--- src/rtl/pwrseq_pkg.sv ---
// Shared types and constants for the ADC analog power sequencer.
// Each pwdn vector is ordered {bias, amp, cmp}, and 1 means that stage is powered down.
package pwrseq_pkg;

  localparam int CNT_W = 8;

  typedef logic [CNT_W-1:0] cnt_t;

  typedef enum logic [2:0] {
    S_OFF,
    S_UP_BIAS,
    S_UP_AMP,
    S_UP_CMP,
    S_ON,
    S_DN_CMP,
    S_DN_AMP,
    S_FAULT
  } state_t;

  typedef logic [2:0] pwdn_t;

  localparam pwdn_t PWDN_ALL     = 3'b111;
  localparam pwdn_t PWDN_BIAS_UP = 3'b011;
  localparam pwdn_t PWDN_AMP_UP  = 3'b001;
  localparam pwdn_t PWDN_NONE    = 3'b000;

  function automatic pwdn_t pwdn_of(state_t s);
    case (s)
      S_UP_BIAS, S_DN_AMP: return PWDN_BIAS_UP;
      S_UP_AMP,  S_DN_CMP: return PWDN_AMP_UP;
      S_UP_CMP,  S_ON:     return PWDN_NONE;
      default:             return PWDN_ALL;
    endcase
  endfunction

  function automatic logic is_busy(state_t s);
    return (s inside {S_UP_BIAS, S_UP_AMP, S_UP_CMP, S_DN_CMP, S_DN_AMP});
  endfunction

endpackage

--- src/rtl/pwrseq_if.sv ---
// Bundles the request, monitor and status lines that connect the sequencer to the ADC controller.
// The master side is the controller. The slave side is the sequencer.
interface pwrseq_if;

  logic en;
  logic bias_ok;
  logic pwdn_bias;
  logic pwdn_amp;
  logic pwdn_cmp;
  logic ready;
  logic busy;
  logic fault;

  modport master (
    output en, bias_ok,
    input  pwdn_bias, pwdn_amp, pwdn_cmp, ready, busy, fault
  );

  modport slave (
    input  en, bias_ok,
    output pwdn_bias, pwdn_amp, pwdn_cmp, ready, busy, fault
  );

endinterface

--- src/rtl/pwrseq_sync2.sv ---
// Two-flop synchronizer that brings the asynchronous bias_ok monitor into the clk domain.
// Both flops clear to 0, so the bias is treated as not good out of reset.
module pwrseq_sync2 (
  input  logic clk,
  input  logic rstb,
  input  logic d_i,
  output logic q_o
);

  logic meta_q;
  logic sync_q;

  always_ff @(posedge clk) begin
    if (!rstb) begin
      meta_q <= 1'b0;
      sync_q <= 1'b0;
    end else begin
      meta_q <= d_i;
      sync_q <= meta_q;
    end
  end

  assign q_o = sync_q;

endmodule

--- src/rtl/pwr_sequencer.sv ---
// Orders the power-up and power-down of the ADC analog front end: bias, then opamp, then comparator.
// Defining PWRSEQ_BIAS_MON_EN gates bias settling on bias_ok and enables the FAULT state.
module pwr_sequencer
  import pwrseq_pkg::*;
#(
  parameter int unsigned BIAS_SETTLE_CYC = 16,
  parameter int unsigned AMP_SETTLE_CYC  = 8,
  parameter int unsigned CMP_SETTLE_CYC  = 4,
  parameter int unsigned DN_STEP_CYC     = 2,
  parameter int unsigned TIMEOUT_CYC     = 64
) (
  input  logic     clk,
  input  logic     rstb,
  pwrseq_if.slave  bus
);

`ifdef PWRSEQ_BIAS_MON_EN
  localparam bit MON_EN = 1'b1;
`else
  localparam bit MON_EN = 1'b0;
`endif

  // With the monitor enabled, UP_BIAS counts down the whole timeout window.
  // In that case the settle point is reached once the count has dropped to SETTLE_MARK.
  localparam cnt_t UP_BIAS_LD  = MON_EN ? cnt_t'(TIMEOUT_CYC - 1) : cnt_t'(BIAS_SETTLE_CYC - 1);
  localparam cnt_t SETTLE_MARK = MON_EN ? cnt_t'(TIMEOUT_CYC - BIAS_SETTLE_CYC) : '0;
  localparam cnt_t AMP_LD      = cnt_t'(AMP_SETTLE_CYC - 1);
  localparam cnt_t CMP_LD      = cnt_t'(CMP_SETTLE_CYC - 1);
  localparam cnt_t DN_LD       = cnt_t'(DN_STEP_CYC - 1);

  state_t state_q, state_d;
  cnt_t   cnt_q, cnt_d;
  pwdn_t  pwdn_q;
  logic   ready_q, busy_q, fault_q;

  logic   settle_done;
  logic   bias_timeout;
  logic   bias_lost;

`ifdef PWRSEQ_BIAS_MON_EN
  logic bias_ok_s;

  pwrseq_sync2 u_sync (
    .clk  (clk),
    .rstb (rstb),
    .d_i  (bus.bias_ok),
    .q_o  (bias_ok_s)
  );

  assign settle_done  = (cnt_q <= SETTLE_MARK) && bias_ok_s;
  assign bias_timeout = (cnt_q == '0) && !bias_ok_s;
  assign bias_lost    = !bias_ok_s;
`else
  assign settle_done  = (cnt_q == SETTLE_MARK);
  assign bias_timeout = 1'b0;
  assign bias_lost    = 1'b0;
`endif

  always_comb begin
    state_d = state_q;
    cnt_d   = (cnt_q != '0) ? cnt_q - cnt_t'(1) : '0;
    unique case (state_q)
      S_OFF: begin
        if (bus.en) begin
          state_d = S_UP_BIAS;
          cnt_d   = UP_BIAS_LD;
        end
      end
      S_UP_BIAS: begin
        if (!bus.en) begin
          state_d = S_OFF;
          cnt_d   = '0;
        end else if (settle_done) begin
          state_d = S_UP_AMP;
          cnt_d   = AMP_LD;
        end else if (bias_timeout) begin
          state_d = S_FAULT;
          cnt_d   = '0;
        end
      end
      S_UP_AMP: begin
        if (!bus.en) begin
          state_d = S_DN_AMP;
          cnt_d   = DN_LD;
        end else if (cnt_q == '0) begin
          state_d = S_UP_CMP;
          cnt_d   = CMP_LD;
        end
      end
      S_UP_CMP: begin
        if (!bus.en) begin
          state_d = S_DN_CMP;
          cnt_d   = DN_LD;
        end else if (cnt_q == '0) begin
          state_d = S_ON;
        end
      end
      S_ON: begin
        // A bias collapse takes priority over an orderly ramp-down.
        if (bias_lost) begin
          state_d = S_FAULT;
        end else if (!bus.en) begin
          state_d = S_DN_CMP;
          cnt_d   = DN_LD;
        end
      end
      S_DN_CMP: begin
        if (cnt_q == '0) begin
          state_d = S_DN_AMP;
          cnt_d   = DN_LD;
        end
      end
      S_DN_AMP: begin
        if (cnt_q == '0) state_d = S_OFF;
      end
      S_FAULT: begin
        if (!bus.en) state_d = S_OFF;
      end
      default: state_d = S_OFF;
    endcase
  end

  always_ff @(posedge clk) begin
    if (!rstb) begin
      state_q <= S_OFF;
      cnt_q   <= '0;
      pwdn_q  <= PWDN_ALL;
      ready_q <= 1'b0;
      busy_q  <= 1'b0;
      fault_q <= 1'b0;
    end else begin
      state_q <= state_d;
      cnt_q   <= cnt_d;
      pwdn_q  <= pwdn_of(state_d);
      ready_q <= (state_d == S_ON);
      busy_q  <= is_busy(state_d);
      fault_q <= (state_d == S_FAULT);
    end
  end

  assign bus.pwdn_bias = pwdn_q[2];
  assign bus.pwdn_amp  = pwdn_q[1];
  assign bus.pwdn_cmp  = pwdn_q[0];
  assign bus.ready     = ready_q;
  assign bus.busy      = busy_q;
  assign bus.fault     = fault_q;

endmodule

--- src/flat_wrapper.sv ---
// flat-port wrapper written by rule: the top's interface ports become plain ports
module pwr_sequencer_flat import pwrseq_pkg::*;
#(
  parameter int unsigned BIAS_SETTLE_CYC = 16,
  parameter int unsigned AMP_SETTLE_CYC  = 8,
  parameter int unsigned CMP_SETTLE_CYC  = 4,
  parameter int unsigned DN_STEP_CYC     = 2,
  parameter int unsigned TIMEOUT_CYC     = 64
)
  (clk, rstb, bus_en, bus_bias_ok, bus_pwdn_bias, bus_pwdn_amp, bus_pwdn_cmp, bus_ready, bus_busy, bus_fault);
  pwrseq_if bus_i ();
  input  logic clk;
  input  logic rstb;
  input wire logic [$bits(bus_i.en)-1:0] bus_en;
  input wire logic [$bits(bus_i.bias_ok)-1:0] bus_bias_ok;
  output wire logic [$bits(bus_i.pwdn_bias)-1:0] bus_pwdn_bias;
  output wire logic [$bits(bus_i.pwdn_amp)-1:0] bus_pwdn_amp;
  output wire logic [$bits(bus_i.pwdn_cmp)-1:0] bus_pwdn_cmp;
  output wire logic [$bits(bus_i.ready)-1:0] bus_ready;
  output wire logic [$bits(bus_i.busy)-1:0] bus_busy;
  output wire logic [$bits(bus_i.fault)-1:0] bus_fault;
  assign bus_i.en = bus_en;
  assign bus_i.bias_ok = bus_bias_ok;
  assign bus_pwdn_bias = bus_i.pwdn_bias;
  assign bus_pwdn_amp = bus_i.pwdn_amp;
  assign bus_pwdn_cmp = bus_i.pwdn_cmp;
  assign bus_ready = bus_i.ready;
  assign bus_busy = bus_i.busy;
  assign bus_fault = bus_i.fault;
  pwr_sequencer #(.BIAS_SETTLE_CYC(BIAS_SETTLE_CYC), .AMP_SETTLE_CYC(AMP_SETTLE_CYC), .CMP_SETTLE_CYC(CMP_SETTLE_CYC), .DN_STEP_CYC(DN_STEP_CYC), .TIMEOUT_CYC(TIMEOUT_CYC)) u_core (.clk(clk), .rstb(rstb), .bus(bus_i));
endmodule
--- config.mk ---
export PLATFORM = ihp-sg13g2
export DESIGN_NAME = pwr_sequencer_flat
export DESIGN_NICKNAME = d
export VERILOG_FILES = /design/src/rtl/pwrseq_pkg.sv /design/src/rtl/pwrseq_if.sv /design/src/rtl/pwrseq_sync2.sv /design/src/rtl/pwr_sequencer.sv /design/src/flat_wrapper.sv
export SDC_FILE = /design/constraint.sdc
export NUM_CORES = 1
export LEC_CHECK = 0
export ABC_AREA = 1
export BUFFER_PORTS_ARGS = -buffer_cell sg13g2_buf_2
export CAP_MARGIN = 15
export CORE_UTILIZATION = 25
export CTS_CLUSTER_DIAMETER = 60
export CTS_CLUSTER_SIZE = 8
export DETAILED_ROUTE_END_ITERATION = 8
export PLACE_DENSITY_LB_ADDON = 0.25
export RECOVER_POWER = 25
export REMOVE_ABC_BUFFERS = 1
export SKIP_LAST_GASP = 1
export SLEW_MARGIN = 10
export SYNTH_ARGS = -nofsm -noshare
export SYNTH_HDL_FRONTEND = slang
export SYNTH_HIERARCHICAL = 1
export SYNTH_SLANG_ARGS = --single-unit
--- constraint.sdc ---
create_clock -name clk -period 2.7 [get_ports clk]
set_input_delay 0.405 -clock clk [delete_from_list [all_inputs] [get_ports clk]]
set_output_delay 0.405 -clock clk [all_outputs]
set_load 0.01 [all_outputs]
* Word-level counts from Yosys, hierarchy flattened
Cells that the tools add are included.
W data, S select, Z words.
** Word-level totals
- Word-level logic and storage cells :: 51
- Flip-flop bits (word level) :: 17
- Output and inout port bits :: 6
** Cells by class
- Equal/unequal tests :: 14
- Multiplexer cells :: 22
- Add/sub/neg operators :: 1
- Reductions and logical operators :: 8
** Operator list (count)
- $mux W8 :: 8
- $pmux W8 S5 :: 1
- $mux W3 :: 11
- $eq A3 B3 Y1 const B :: 8
- $pmux W3 S8 :: 1
- $eq A3 B2 Y1 const B :: 4
- $pmux W3 S3 :: 1
- $logic_not A8 Y1 :: 1
- $reduce_bool A8 Y1 :: 1
- $reduce_or A2 Y1 :: 4
- $sub A8 B1 Y8 const B :: 1
- $eq A3 B1 Y1 const B :: 2
- $reduce_bool A5 Y1 :: 1
- $logic_not A3 Y1 :: 1

* Depth between registers and ports, before layout
Gate-level depths: netlist of run 1.
- Word-level depth :: 7
- Mapped depth :: 12
- Depth with buffers taken out :: 12

* Worst setup path before layout of run 1
OpenSTA, ideal clock, no wires.
- Path type :: register -> register
- Start point :: reg u_core.cnt_q[0]
- End point :: reg u_core.pwdn_q[0]
- Period minus slack after synthesis :: 1.301 ns
- Required time :: 2.583 ns
- Path slack :: 1.399 ns
- Data arrival time :: 1.184 ns
- Stages on the path, launching flop included :: 12
- Path through :: dfrbpq_1 -> nor2_2 -> nand3_1 -> nor3_2 -> nand3_1 -> nand2_1 -> nand2_2 -> nor2b_2 -> nand3_1 -> nand2_2 -> nand2_2 -> nand2_1
** Between the ends
- Word-level cells in the longest chain between the ends :: 7
- Elaborated cells on any way between the ends :: 20
- Classes of those cells :: 6 x eq/ne; 10 x mux; 4 x reduce/logical
** Ends and longest elaborated chain
- start, declared :: line pwr_sequencer.sv:32 : cnt_t cnt_q, cnt_d;
- start signal, assigned :: line pwr_sequencer.sv:133 : cnt_q <= cnt_d;
- $logic_not A8 Y1 *
- $mux W3 (on tied branches) :: line pwr_sequencer.sv:94, pwr_sequencer.sv:73, pwr_sequencer.sv:85
- $mux W3 (on tied branches) :: line pwr_sequencer.sv:91, pwr_sequencer.sv:70, pwr_sequencer.sv:82
- $pmux W3 S8 * :: line pwr_sequencer.sv:62 : unique case (state_q)
- $eq A3 B2 Y1 (tied with other cells) :: line pwrseq_pkg.sv:28 : case (s)
- $reduce_or A2 Y1 :: line pwrseq_pkg.sv:28
- $pmux W3 S3 * :: line pwrseq_pkg.sv:28
- end signal, assigned :: line pwr_sequencer.sv:134 : pwdn_q <= pwdn_of(state_d);
- end, declared :: line pwr_sequencer.sv:33 : pwdn_t pwdn_q;
Mark *: on every way between the ends. The rest lies on a longest branch, timed or not.
A chain may end at the register's enable or synchronous reset.

* Worst setup path after layout of run 1
- Start point :: reg u_core.cnt_q[0]
- End point :: reg u_core.pwdn_q[1]
The elaborated chain is that of the path after synthesis.

==> results.md, run 1 <==
- After clock tree synthesis, the repair step resized 0 gates.
- Data arrives at the worst endpoint at 1.68 ns.
- Global routing consumed, over all layers together, 3.04% of the routing resources.
- The startpoint of the worst setup timing path is u_core/cnt_q[0]$_SDFF_PN0_.
- The kind of path behind the tightest hold check is flip-flop to flip-flop.
- The final net count is 165.
- The critical path capture point type is a flip-flop.
- After routing, the total negative slack on setup checks comes to 0 ns.
- The first-pass GRT wire length is 4770 µm.
- The worst setup path is of the flip-flop to flip-flop kind.
- The startpoint identified for the worst hold timing path is u_core/cnt_q[7]$_SDFF_PN0_.
- The measured slew at the worst slew-check pin is 0.389 ns.
- The number of max-slew violations in the final report is 0.
- Of all cell types, the one taking the most synthesized area is sg13g2_dfrbpq_1.
- The worst-case vdd ir drop is 1440 µV.
- Hold is met by 0.307 ns.
- Dividing the detail-routed via count by the number of cells gives 5.44.
- Pin placement for this block handled 10 I/O pins.
- The critical path contains buffers and inverters numbering 0 combined.
- The global-route congestion overflow total is 0.
- For this run, the slowest stage of the critical path takes 0.27 ns.
- Setup repair after global routing left no endpoint under its margin.
- The flow ran to the end, and the final reports show no timing, DRC or antenna violations.
- The number of endpoints with negative hold slack in the final report is 0.
- The total of warnings raised by yosys is 4.
- Measured along the y axis, the die boundary spans 120 µm.
- The data required time at the worst endpoint is 2.77 ns.
- The clock latency on the worst-skew pair is 0.19 ns.
- The congestion estimate from routability-driven global placement came to 0.436.
- The master cell of the clock root buffer is sg13g2_buf_4.
- The smallest clock period supported by the final layout is computed as 1.61 ns.
- After synthesis, the most frequently instantiated cells are sg13g2_nand2_1 (21), sg13g2_inv_1 (18), sg13g2_dfrbpq_1 (17), sg13g2_nor2_1 (15), sg13g2_a21oi_1 (11).
- The number of max-fanout violations in the final report is 0.
- The area growth from synthesis to layout is 15.4%.
- Dividing the detail-routed wire length by the instance count gives 17.6 µm.
- The sequential-to-total area share from yosys stat is 46.5%.
- Detailed placement ended at an HPWL of 2240 µm.
- After synthesis the cells add up to 1790 µm².
- The clock-pin slew of the registers on the worst-case setup and hold paths is 0.05 ns.
- The cell area power density is 392 nW/µm².
- For this run, the detailed router's first-pass iteration total came to 4.
- The cell count after synthesis is 129.
- The longest clock path from root to sink contains 2 buffers.
- The initial antenna violation count is 0.
- The slack of the critical path is 1.09 ns.
- The post-synthesis average cell area is 13.9 µm².
- The cell with the largest stage delay on the worst path is sg13g2_nand3_1.
- After the first detailed-routing iteration, the DRC count stood at 39.
- The number of antenna repair diodes is 0.
- During placement, the flow inserted port buffers numbering 8.
- The initial standard-cell utilization of the core is 25.6%.
- Across the run, the number of max-cap violations was 0.
- The remaining design rule violation count is 0.
- The launch instance of the worst register-to-register path is u_core/cnt_q[0]$_SDFF_PN0_.
- The number of tapcells is 0.
- The number of global-route vias before repair is 876.
- The primary flip-flop cell chosen by synthesis mapping is sg13g2_dfrbpq_1.
- TritonCTS built the clock tree.
- Setup violations remaining at the end of the flow were counted as 0.
- The number of buffers inserted during clock tree synthesis is 5.
- In the post-synthesis netlist, the cell with the most instances is sg13g2_nand2_1.
- Static timing analysis puts the maximum clock frequency at 620 MHz.
- The worst-case setup slack after placement is 1.09 ns.
- The area of the core is 6990 µm².
- The hold buffer count at CTS is 0.
- The worst max-slew margin expressed relative to the limit is 84.5%.
- CTS saw 17 sinks.
- In this run, synthesis produced a sequential element count of 17.
- The post-route netlist has 13.0% of its cells at a drive strength greater than 1.
- The clock skew is 0.00830 ns.
- Yosys attributes the largest share of cell area to sg13g2_dfrbpq_1 (47%), sg13g2_nand2_1 (8.5%), sg13g2_nor2_1 (6.1%), sg13g2_a21oi_1 (5.6%), sg13g2_inv_1 (5.5%).
- Measured along the x axis, the die boundary spans 120 µm.
- The number of cell rows is 22.
- The distinct cell type count of the synthesized netlist is 23.
- The die covers 14,300 µm².
- The H-tree level count is 2.
- Traced cell by cell, the critical path runs through nor2_2, nand3_1, nor3_2, nand3_1, nand2_1, nand2_2, nor2b_2, nand3_1, nand2_2, nand2_2, nand2_1.
- The critical path startpoint category is a flip-flop.
- Summed over all layers, the routed wires come to 2850 µm.
- The kind of cell with the highest combined delay along the critical path is simple AND/OR/NAND/NOR gates.
- The pin count of the biggest net entering global routing is 9.
- The fraction of synthesized cell area taken by the top area cell type is 46.5%.
- Along the worst path, the maximum fanout reaches 6.
- The number of buffers inserted to repair setup after CTS is 0.
- The final critical path takes up 59.8% of the cycle.
- The total chip power is 0.811 mW.
- The via count of the routed design is 881.
- In this run the remaining antenna-violating nets after routing total 0.
- The static power due to leakage is 309 nW.
## layout make-up
cell class	instances	area [µm²]
clock inverter	3	16.3
timing repair buffer	9	70.8
inverter	19	116
clock buffer	5	72.6
tie	17	123
multi-input combinational	92	835
fill	502	4920
sequential	17	833
## routing by layer
layer,wire [µm],track usage (%)
Metal2,1590,7.78
Metal3,1190,4.74
Metal4,76,0
Metal5,0,0
## sequential cells by signal, summed over array words and instances, names as in the netlist
| register | flops |
|---|---|
| u_core/cnt_q | 8 |
| u_core/pwdn_q | 3 |
| u_core/bus.busy | 1 |
| u_core/state_q | 3 |
| u_core/bus.ready | 1 |
| u_core/bus.fault | 1 |
## final timing paths
kind	endpoint	slack, ns	cells past startpoint
max	u_core/pwdn_q[1]$_SDFF_PN1_	1.09	11
min	u_core/cnt_q[7]$_SDFF_PN0_	0.31	2
max reg2reg	u_core/pwdn_q[1]$_SDFF_PN1_	1.09	11
min reg2reg	u_core/cnt_q[7]$_SDFF_PN0_	0.31	2
## report_power, final
part           total (mW)  switching, mW  internal [mW]
logic               0.233          0.145         0.0880
registers           0.441         0.0249          0.416
clock network       0.137         0.0656         0.0714
total               0.811          0.236          0.575
## layout by cell type (no fill, tap or decap), types with 2 or more instances in the layout
| cell type | netlist | layout |
|---|---|---|
| sg13g2_buf_1 | 0 | 6 |
| sg13g2_nand2_1 | 21 | 21 |
| sg13g2_dfrbpq_1 | 17 | 17 |
| sg13g2_xnor2_1 | 2 | 2 |
| sg13g2_buf_2 | 0 | 3 |
| sg13g2_buf_4 | 0 | 5 |
| sg13g2_nor3_1 | 9 | 9 |
| sg13g2_nor4_1 | 3 | 3 |
| sg13g2_nand2_2 | 7 | 7 |
| sg13g2_tiehi | 1 | 17 |
| sg13g2_inv_1 | 18 | 21 |
| sg13g2_nor2_1 | 15 | 15 |
| sg13g2_a21oi_1 | 11 | 11 |
| sg13g2_nand3_1 | 7 | 7 |
| sg13g2_nand2b_1 | 2 | 2 |
| sg13g2_o21ai_1 | 4 | 4 |
| sg13g2_nor2_2 | 3 | 3 |
## metrics by stage
step	instance area, µm²	util [%]	cells
after floorplan	1910	-	145
after global placement	1990	28.4	154
after detailed placement	1990	28.4	154
after CTS	2080	29.7	162
after global routing	2070	29.6	162
final	2070	29.6	162
## logic make-up after synthesis
| group | count (synthesis) | synth area share (%) |
|---|---|---|
| buffers and inverters | 19 | 6.48 |
| other | 1 | 0.405 |
| xor gates and xnor gates | 3 | 2.43 |
| DFF | 17 | 46.5 |
| and+or+nand+nor | 72 | 35.3 |
| AOI/OAI and AO/OA | 17 | 8.91 |
## worst reg2reg max path, stage by stage, from the launching register on
cell and delay [ns]:
sg13g2_dfrbpq_1 0.20, sg13g2_nor2_2 0.11, sg13g2_nand3_1 0.17, sg13g2_nor3_2 0.15, sg13g2_nand3_1 0.27, sg13g2_nand2_1 0.10
sg13g2_nand2_2 0.06, sg13g2_nor2b_2 0.07, sg13g2_nand3_1 0.19, sg13g2_nand2_2 0.06, sg13g2_nand2_2 0.07, sg13g2_nand2_1 0.04
Power figures use the tool's default switching activity.
==> run 2, diff against run 1 <==
- clock period: 2.7 -> 1.65 ns (I/O delays scaled with it)
==> results.md, run 2 (synthesis gave the netlist of run 1 again) <==
- The number of endpoints with negative hold slack in the final report is 0.
- The area growth from synthesis to layout is 17.4%.
- The number of resized instances in the post-cts repair step is 0.
- The family of cells with the greatest summed delay on the critical path is simple AND/OR/NAND/NOR gates.
- The number of cell rows is 22.
- The number of global-route vias before repair is 868.
- The clock sink count is 17.
- The number of port buffers is 8.
- Combinational logic is responsible for 30.3% of the overall power.
- The power spent charging and discharging nets is 0.385 mW.
- CTS built an H-tree with a depth of 2.
- After routing, the total negative slack on setup checks comes to 0 ns.
- The global-route congestion overflow total is 0.
- Global routing consumed, over all layers together, 2.96% of the routing resources.
- The first global-routing pass estimated 4670 µm of wire.
- The die covers 14,300 µm².
- Derived from the worst setup path, the maximum achievable clock frequency is 707 MHz.
- Of the available clock period, the critical path in the final layout requires 85.7%.
- After clock tree synthesis, the clock-pin slew on the worst setup and hold paths is 0.04 ns.
- The cell with the largest stage delay on the worst path is sg13g2_dfrbpq_1.
- The worst stage delay on the critical path is 0.20 ns.
- The clock network fraction of design power is 16.3%.
- The routability-driven placement congestion ratio is 0.436.
- The worst setup path is captured at a flip-flop.
- The total chip power is 1.35 mW.
- The static power due to leakage is 309 nW.
- The most numerous cell type found on the critical path is sg13g2_nand2_2.
- For this run, the detailed router's first-pass iteration total came to 4.
- Setup slack closes at 0.236 ns.
- Clock latency on the worst-skew pair, taken at its later pin, is 0.19 ns.
- The number of max-fanout violations in the final report is 0.
- Walking the worst path, the cells encountered are nor2_2, nand3_1, nor3_2, nand3_1, buf_1, nand2_2, nand2_2, nor2_2, nand3_1, buf_4, nand2_2, nand2_2, nand2_1.
- Across the run, the number of max-cap violations was 0.
- Counting along the longest clock path gives a buffer depth of 2.
- The run finished with clean final reports.
- Detailed placement finished with a half-perimeter wire length of 2220 µm.
- The cell sitting at the root of the clock tree is a sg13g2_buf_4.
- The internal power consumption is 0.965 mW.
- For this configuration, the core starts out at a cell density of 25.6%.
- The data arrival time at the worst-slack endpoint is 1.49 ns.
- The via count of the routed design is 896.
- The number of antenna diodes in the final layout is 0.
- The tightest hold margin is 0.254 ns.
- The post-detailed-route count of antenna-violating nets is 0.
- The height of the die is 120 µm.
- The path class of the tightest hold or removal check is primary input to flip-flop.
- In this run the count of I/O pins placed on the die edge is 10.
- In this run the worst path has a maximum fanout of 6.
- The cell area power density is 642 nW/µm².
- The largest registers in the layout are u_core/cnt_q (8), u_core/pwdn_q (3), u_core/state_q (3).
- Sequential cells account for 53.4% of the total power.
- The critical path startpoint category is a flip-flop.
- The pin count of the biggest net entering global routing is 9.
- The area of the core is 6990 µm².
- After detailed routing, the average wire length per cell comes to 16.9 µm.
- The critical path contains buffers and inverters numbering 2 combined.
- The final net count is 169.
- The instance area after placement is 2010 µm².
- The average vias per placed instance is 5.40.
- The number of tapcells is 0.
- The worst-case vdd ir drop is 1820 µV.
- In this run the tightest slew margin relative to its limit is 88.5%.
- The number of max-slew violations in the final report is 0.
- The number of design-rule violations left by the first detailed-router iteration is 53.
- The fraction of layout cells with a size suffix above 1 is 13.3%.
- The number of buffers inserted to repair setup after CTS is 0.
- The final critical delay including setup and external delays is 1.41 ns.
- Setup violations remaining at the end of the flow were counted as 0.
- After detailed routing, the number of remaining DRC violations is 0.
- The measured slew at the worst slew-check pin is 0.288 ns.
- The register bank with the most flops is u_core/cnt_q.
- The register with the most flip-flops in the layout has 8 of them.
- Net switching is 28.5% of the power.
- The initial antenna violation count is 0.
- Setup repair after global routing left no endpoint under its margin.
- In this run the horizontal extent of the chip is 120 µm.
- The finished cells cover 2100 µm².
- Clock skew on the completed layout was measured at 0.00677 ns.
- TritonCTS created 5 clock buffers.
- The top cell types in the final layout, fill and taps aside, are sg13g2_inv_1 (21), sg13g2_nand2_1 (21), sg13g2_dfrbpq_1 (17), sg13g2_tiehi (17), sg13g2_nor2_1 (15).
- Wires add up to 2800 µm.
- The hold buffer count at CTS is 0.
- Timing analysis after detailed placement gives a worst setup slack of 0.190 ns.
- The critical setup path kind is flip-flop to flip-flop.
- STA puts the critical path data required time at 1.72 ns.
- The TritonCTS clock tree is built.
run 2: changes by cell type in the layout (fill, tap and decap cells not counted):
cell	previous run	this run
sg13g2_buf_1	6	9
sg13g2_buf_4	5	6
run 2: per-layer routing:
layer / wire length (µm) / up-vias / GRT usage, %
Metal1: - / 487 / -
Metal2: 1520 / 394 / 7.41
Metal4: 61 / 0 / 0.134
Metal5: 0 / - / 0
Metal3: 1220 / 15 / 4.64
run 2: per-stage QoR:
step	std cells	utilization, %
detailed placement	157	28.8
global placement	157	28.8
finish	166	30.1
global route	166	30.1
floorplan	145	-
CTS	165	30.0
run 2: worst reg2reg max path, stage delays in order, from the launching register on:
cell             delay, ns
sg13g2_dfrbpq_1       0.20
sg13g2_nor2_2         0.11
sg13g2_nand3_1        0.12
sg13g2_nor3_2         0.13
sg13g2_nand3_1        0.09
sg13g2_buf_1          0.15
sg13g2_nand2_2        0.05
sg13g2_nand2_2        0.07
sg13g2_nor2_2         0.08
sg13g2_nand3_1        0.08
sg13g2_buf_4          0.10
sg13g2_nand2_2        0.03
sg13g2_nand2_2        0.06
sg13g2_nand2_1        0.04
run 2: power groups by stage:
stage / combinational, mW / sequential (mW) / clock, mW
after global routing: 0.472 / 0.728 / 0.246
final: 0.409 / 0.722 / 0.220
after floorplan: 0.289 / 0.729 / 0
after detailed placement: 0.401 / 0.729 / 0
after CTS: 0.404 / 0.723 / 0.228
after global placement: 0.401 / 0.728 / 0
run 2: path summary, 6_finish.rpt:
path | slack [ns] | end | startpoint | cells after the start
min reg2reg | 0.30 | u_core/cnt_q[7]$_SDFF_PN0_ | u_core/cnt_q[7]$_SDFF_PN0_ | 2
min | 0.25 | u_core/bus.busy$_SDFF_PN0_ | rstb | 2
max reg2reg | 0.24 | u_core/pwdn_q[1]$_SDFF_PN1_ | u_core/cnt_q[0]$_SDFF_PN0_ | 13
max | 0.24 | u_core/pwdn_q[1]$_SDFF_PN1_ | u_core/cnt_q[0]$_SDFF_PN0_ | 13
run 2: area by class of cell:
cell class	count	area, µm²
Fill cell	488	4880
Multi-Input combinational cell	92	835
Sequential cell	17	833
Tie cell	17	123
Inverter	19	116
Timing Repair Buffer	13	107
Clock buffer	5	72.6
Clock inverter	3	16.3
==> run 3, diff against run 2 <==
- clock period: 1.65 -> 1.8 ns (I/O delays scaled with it)
==> results.md, run 3 (synthesis gave the netlist of run 1 again) <==
- Using the TritonRoute via totals, the vias-per-cell ratio works out to 5.36.
- At the pin with the least slew margin, the transition time is 0.266 ns.
- The global-route congestion overflow total is 0.
- The kind of path behind the tightest hold check is primary input to flip-flop.
- The pin count of the biggest net entering global routing is 9.
- The clock-pin slew of the registers on the worst-case setup and hold paths is 0.04 ns.
- The TritonCTS clock tree is built.
- The post-detailed-route count of antenna-violating nets is 0.
- The initial antenna violation count came to 0.
- Setup repair after global routing left no endpoint under its margin.
- The number of resized instances in the post-cts repair step is 0.
- The master cell of the clock root buffer is sg13g2_buf_4.
- Once detailed placement completed, the half-perimeter wirelength came to 2290 µm.
- By startpoint and endpoint, the worst setup path is classified as flip-flop to flip-flop.
- The number of max-fanout violations in the final report is 0.
- The maximum number of buffers from clock root to sink is 2.
- Input and output buffers added on the ports amount to 8.
- OpenSTA, run right after detailed placement, puts the worst setup slack at 0.218 ns.
- The core region is 6990 µm².
- The H-tree level count is 2.
- In the layout the commonest cells are sg13g2_inv_1 (21), sg13g2_nand2_1 (21), sg13g2_dfrbpq_1 (17), sg13g2_tiehi (17), sg13g2_nor2_1 (15).
- For this design, the CTS-stage hold fixing added 0 buffers.
- Of the total power, the clock network draws 16.5%.
- The global routing usage summed across all routing layers is 3.05%.
- The static power due to leakage is 306 nW.
- Of the total power, the share spent switching nets is 28.7%.
- The first detailed-routing pass took 4 iterations.
- The power spent charging and discharging nets is 0.354 mW.
- The worst setup path is captured at a flip-flop.
- In this run the cell area measured after placement is 1990 µm².
- The clock latency on the worst-skew pair is 0.19 ns.
- The final-report setup violation count is 0.
- The height of the die is 120 µm.
- The tool flagged a number of max-cap violations equal to 0.
- IR analysis of the VDD net gives a maximum drop of 2750 µV.
- The detailed router finished its first iteration with 52 violations.
- The data required time at the worst endpoint is 1.87 ns.
- The worst setup path is launched from a flip-flop.
- The data arrival time at the worst-slack endpoint is 1.58 ns.
- The register bank with the most flops is u_core/cnt_q.
- The area growth from synthesis to layout is 16.6%.
- The die covers 14,300 µm².
- After layout, the minimum clock period comes to 1.51 ns.
- For the final database, setup skew stands at 0.00482 ns.
- The final net count is 167.
- The number of primary I/O pins is 10.
- The final-layout setup total negative slack is 0 ns.
- The clock sink count is 17.
- The finished layout cell area is 2090 µm².
- The sequential cell fraction of total power is 53.6%.
- The post-route non-filler standard cell count is 164.
- The horizontal die dimension is 120 µm.
- The power share of the combinational group is 29.9%.
- For this run, design rule violations remaining after detail routing come to 0.
- After detailed routing, the average wire length per cell comes to 17.7 µm.
- The initial standard-cell utilization of the core is 25.6%.
- Derived from the worst setup path, the maximum achievable clock frequency is 664 MHz.
- The repair_antennas step left the layout with diodes totalling 0.
- Internal power comes to 0.878 mW.
- The run finished with clean final reports.
- The largest registers in the layout are u_core/cnt_q (8), u_core/pwdn_q (3), u_core/state_q (3).
- The flip-flop count of the largest register after layout is 8.
- The slack of the critical path is 0.293 ns.
- The worst max-slew margin expressed relative to the limit is 89.4%.
- The number of endpoints with negative hold slack in the final report came to 0.
- The sum of routed wire length over all layers is 2900 µm.
- The floorplan has 22 rows.
- The number of buffers inserted during clock tree synthesis is 5.
- For this floorplan the total number of well-tap instances is 0.
- Hold timing on the final database bottoms out at a slack of 0.279 ns.
- The first global-routing pass estimated 4740 µm of wire.
- The post-route netlist has 13.4% of its cells at a drive strength greater than 1.
- The maximum fanout encountered on the critical timing path is 6.
- The number of global-route vias before repair is 875.
- Routability-driven placement finished with a final weighted congestion of 0.436.
- The via count of the routed design is 879.
- The number of max-slew violations in the final report is 0.
- The number of placed instances, taps included, is 155.
- The final clock period utilization by the worst path is 83.7%.
- The cell area power density is 590 nW/µm².
run 3: changes by cell type in the layout (fill, tap and decap cells not counted), sizes merged:
| cell | before | now |
|---|---|---|
| buf | 18 | 16 |
run 3: timing repair:
action / CTS / global route
setup endpoints to repair: 0 / 4
hold endpoints to repair: 0 / 0
setup buffers: 0 / 1
run 3: final timing paths:
check	start	end	slack [ns]	cells past startpoint
max reg2reg	u_core/cnt_q[0]$_SDFF_PN0_	u_core/pwdn_q[1]$_SDFF_PN1_	0.29	12
min	rstb	u_core/bus.busy$_SDFF_PN0_	0.28	2
min reg2reg	u_core/cnt_q[7]$_SDFF_PN0_	u_core/cnt_q[7]$_SDFF_PN0_	0.31	2
max	u_core/cnt_q[0]$_SDFF_PN0_	u_core/pwdn_q[1]$_SDFF_PN1_	0.29	12
run 3: worst max-delay path, cell delays in order, from the launching register on:
cell and delay, ns:
sg13g2_dfrbpq_1 0.21, sg13g2_nor2_2 0.11, sg13g2_nand3_1 0.16, sg13g2_nor3_2 0.15, sg13g2_nand3_1 0.12, sg13g2_buf_4 0.11, sg13g2_nand2_2 0.03, sg13g2_nand2_2 0.07
sg13g2_nor2_2 0.09, sg13g2_nand3_1 0.18, sg13g2_nand2_2 0.06, sg13g2_nand2_2 0.07, sg13g2_nand2_1 0.04
run 3: cell type report:
class                           instances  area [µm²]
Fill cell                             502        4900
Multi-Input combinational cell         92         835
Sequential cell                        17         833
Tie cell                               17         123
Inverter                               19         116
Timing Repair Buffer                   11        92.5
Clock buffer                            5        72.6
Clock inverter                          3        16.3
run 3: per-layer routing:
metal	GRT usage [%]	wire length [µm]	up-vias
Metal1	-	-	484
Metal2	7.88	1610	382
Metal5	0	0	-
Metal4	0	60	0
Metal3	4.71	1230	13
run 3: power groups by stage:
| stage | Sequential (mW) | Combinational (mW) | Clock [mW] |
|---|---|---|---|
| 2_1_floorplan | 0.668 | 0.265 | 0 |
| 3_3_place_gp | 0.667 | 0.359 | 0 |
| 3_5_place_dp | 0.668 | 0.362 | 0 |
| 4_1_cts | 0.662 | 0.364 | 0.209 |
| 5_1_grt | 0.665 | 0.421 | 0.228 |
| 6_report | 0.661 | 0.368 | 0.203 |
run 3: stage by stage:
| step | power, mW | util [%] |
|---|---|---|
| after floorplan | 0.933 | - |
| final | 1.23 | 29.9 |
| after global routing | 1.31 | 29.9 |
| after CTS | 1.23 | 29.8 |
| after detailed placement | 1.03 | 28.5 |
| after global placement | 1.03 | 28.5 |
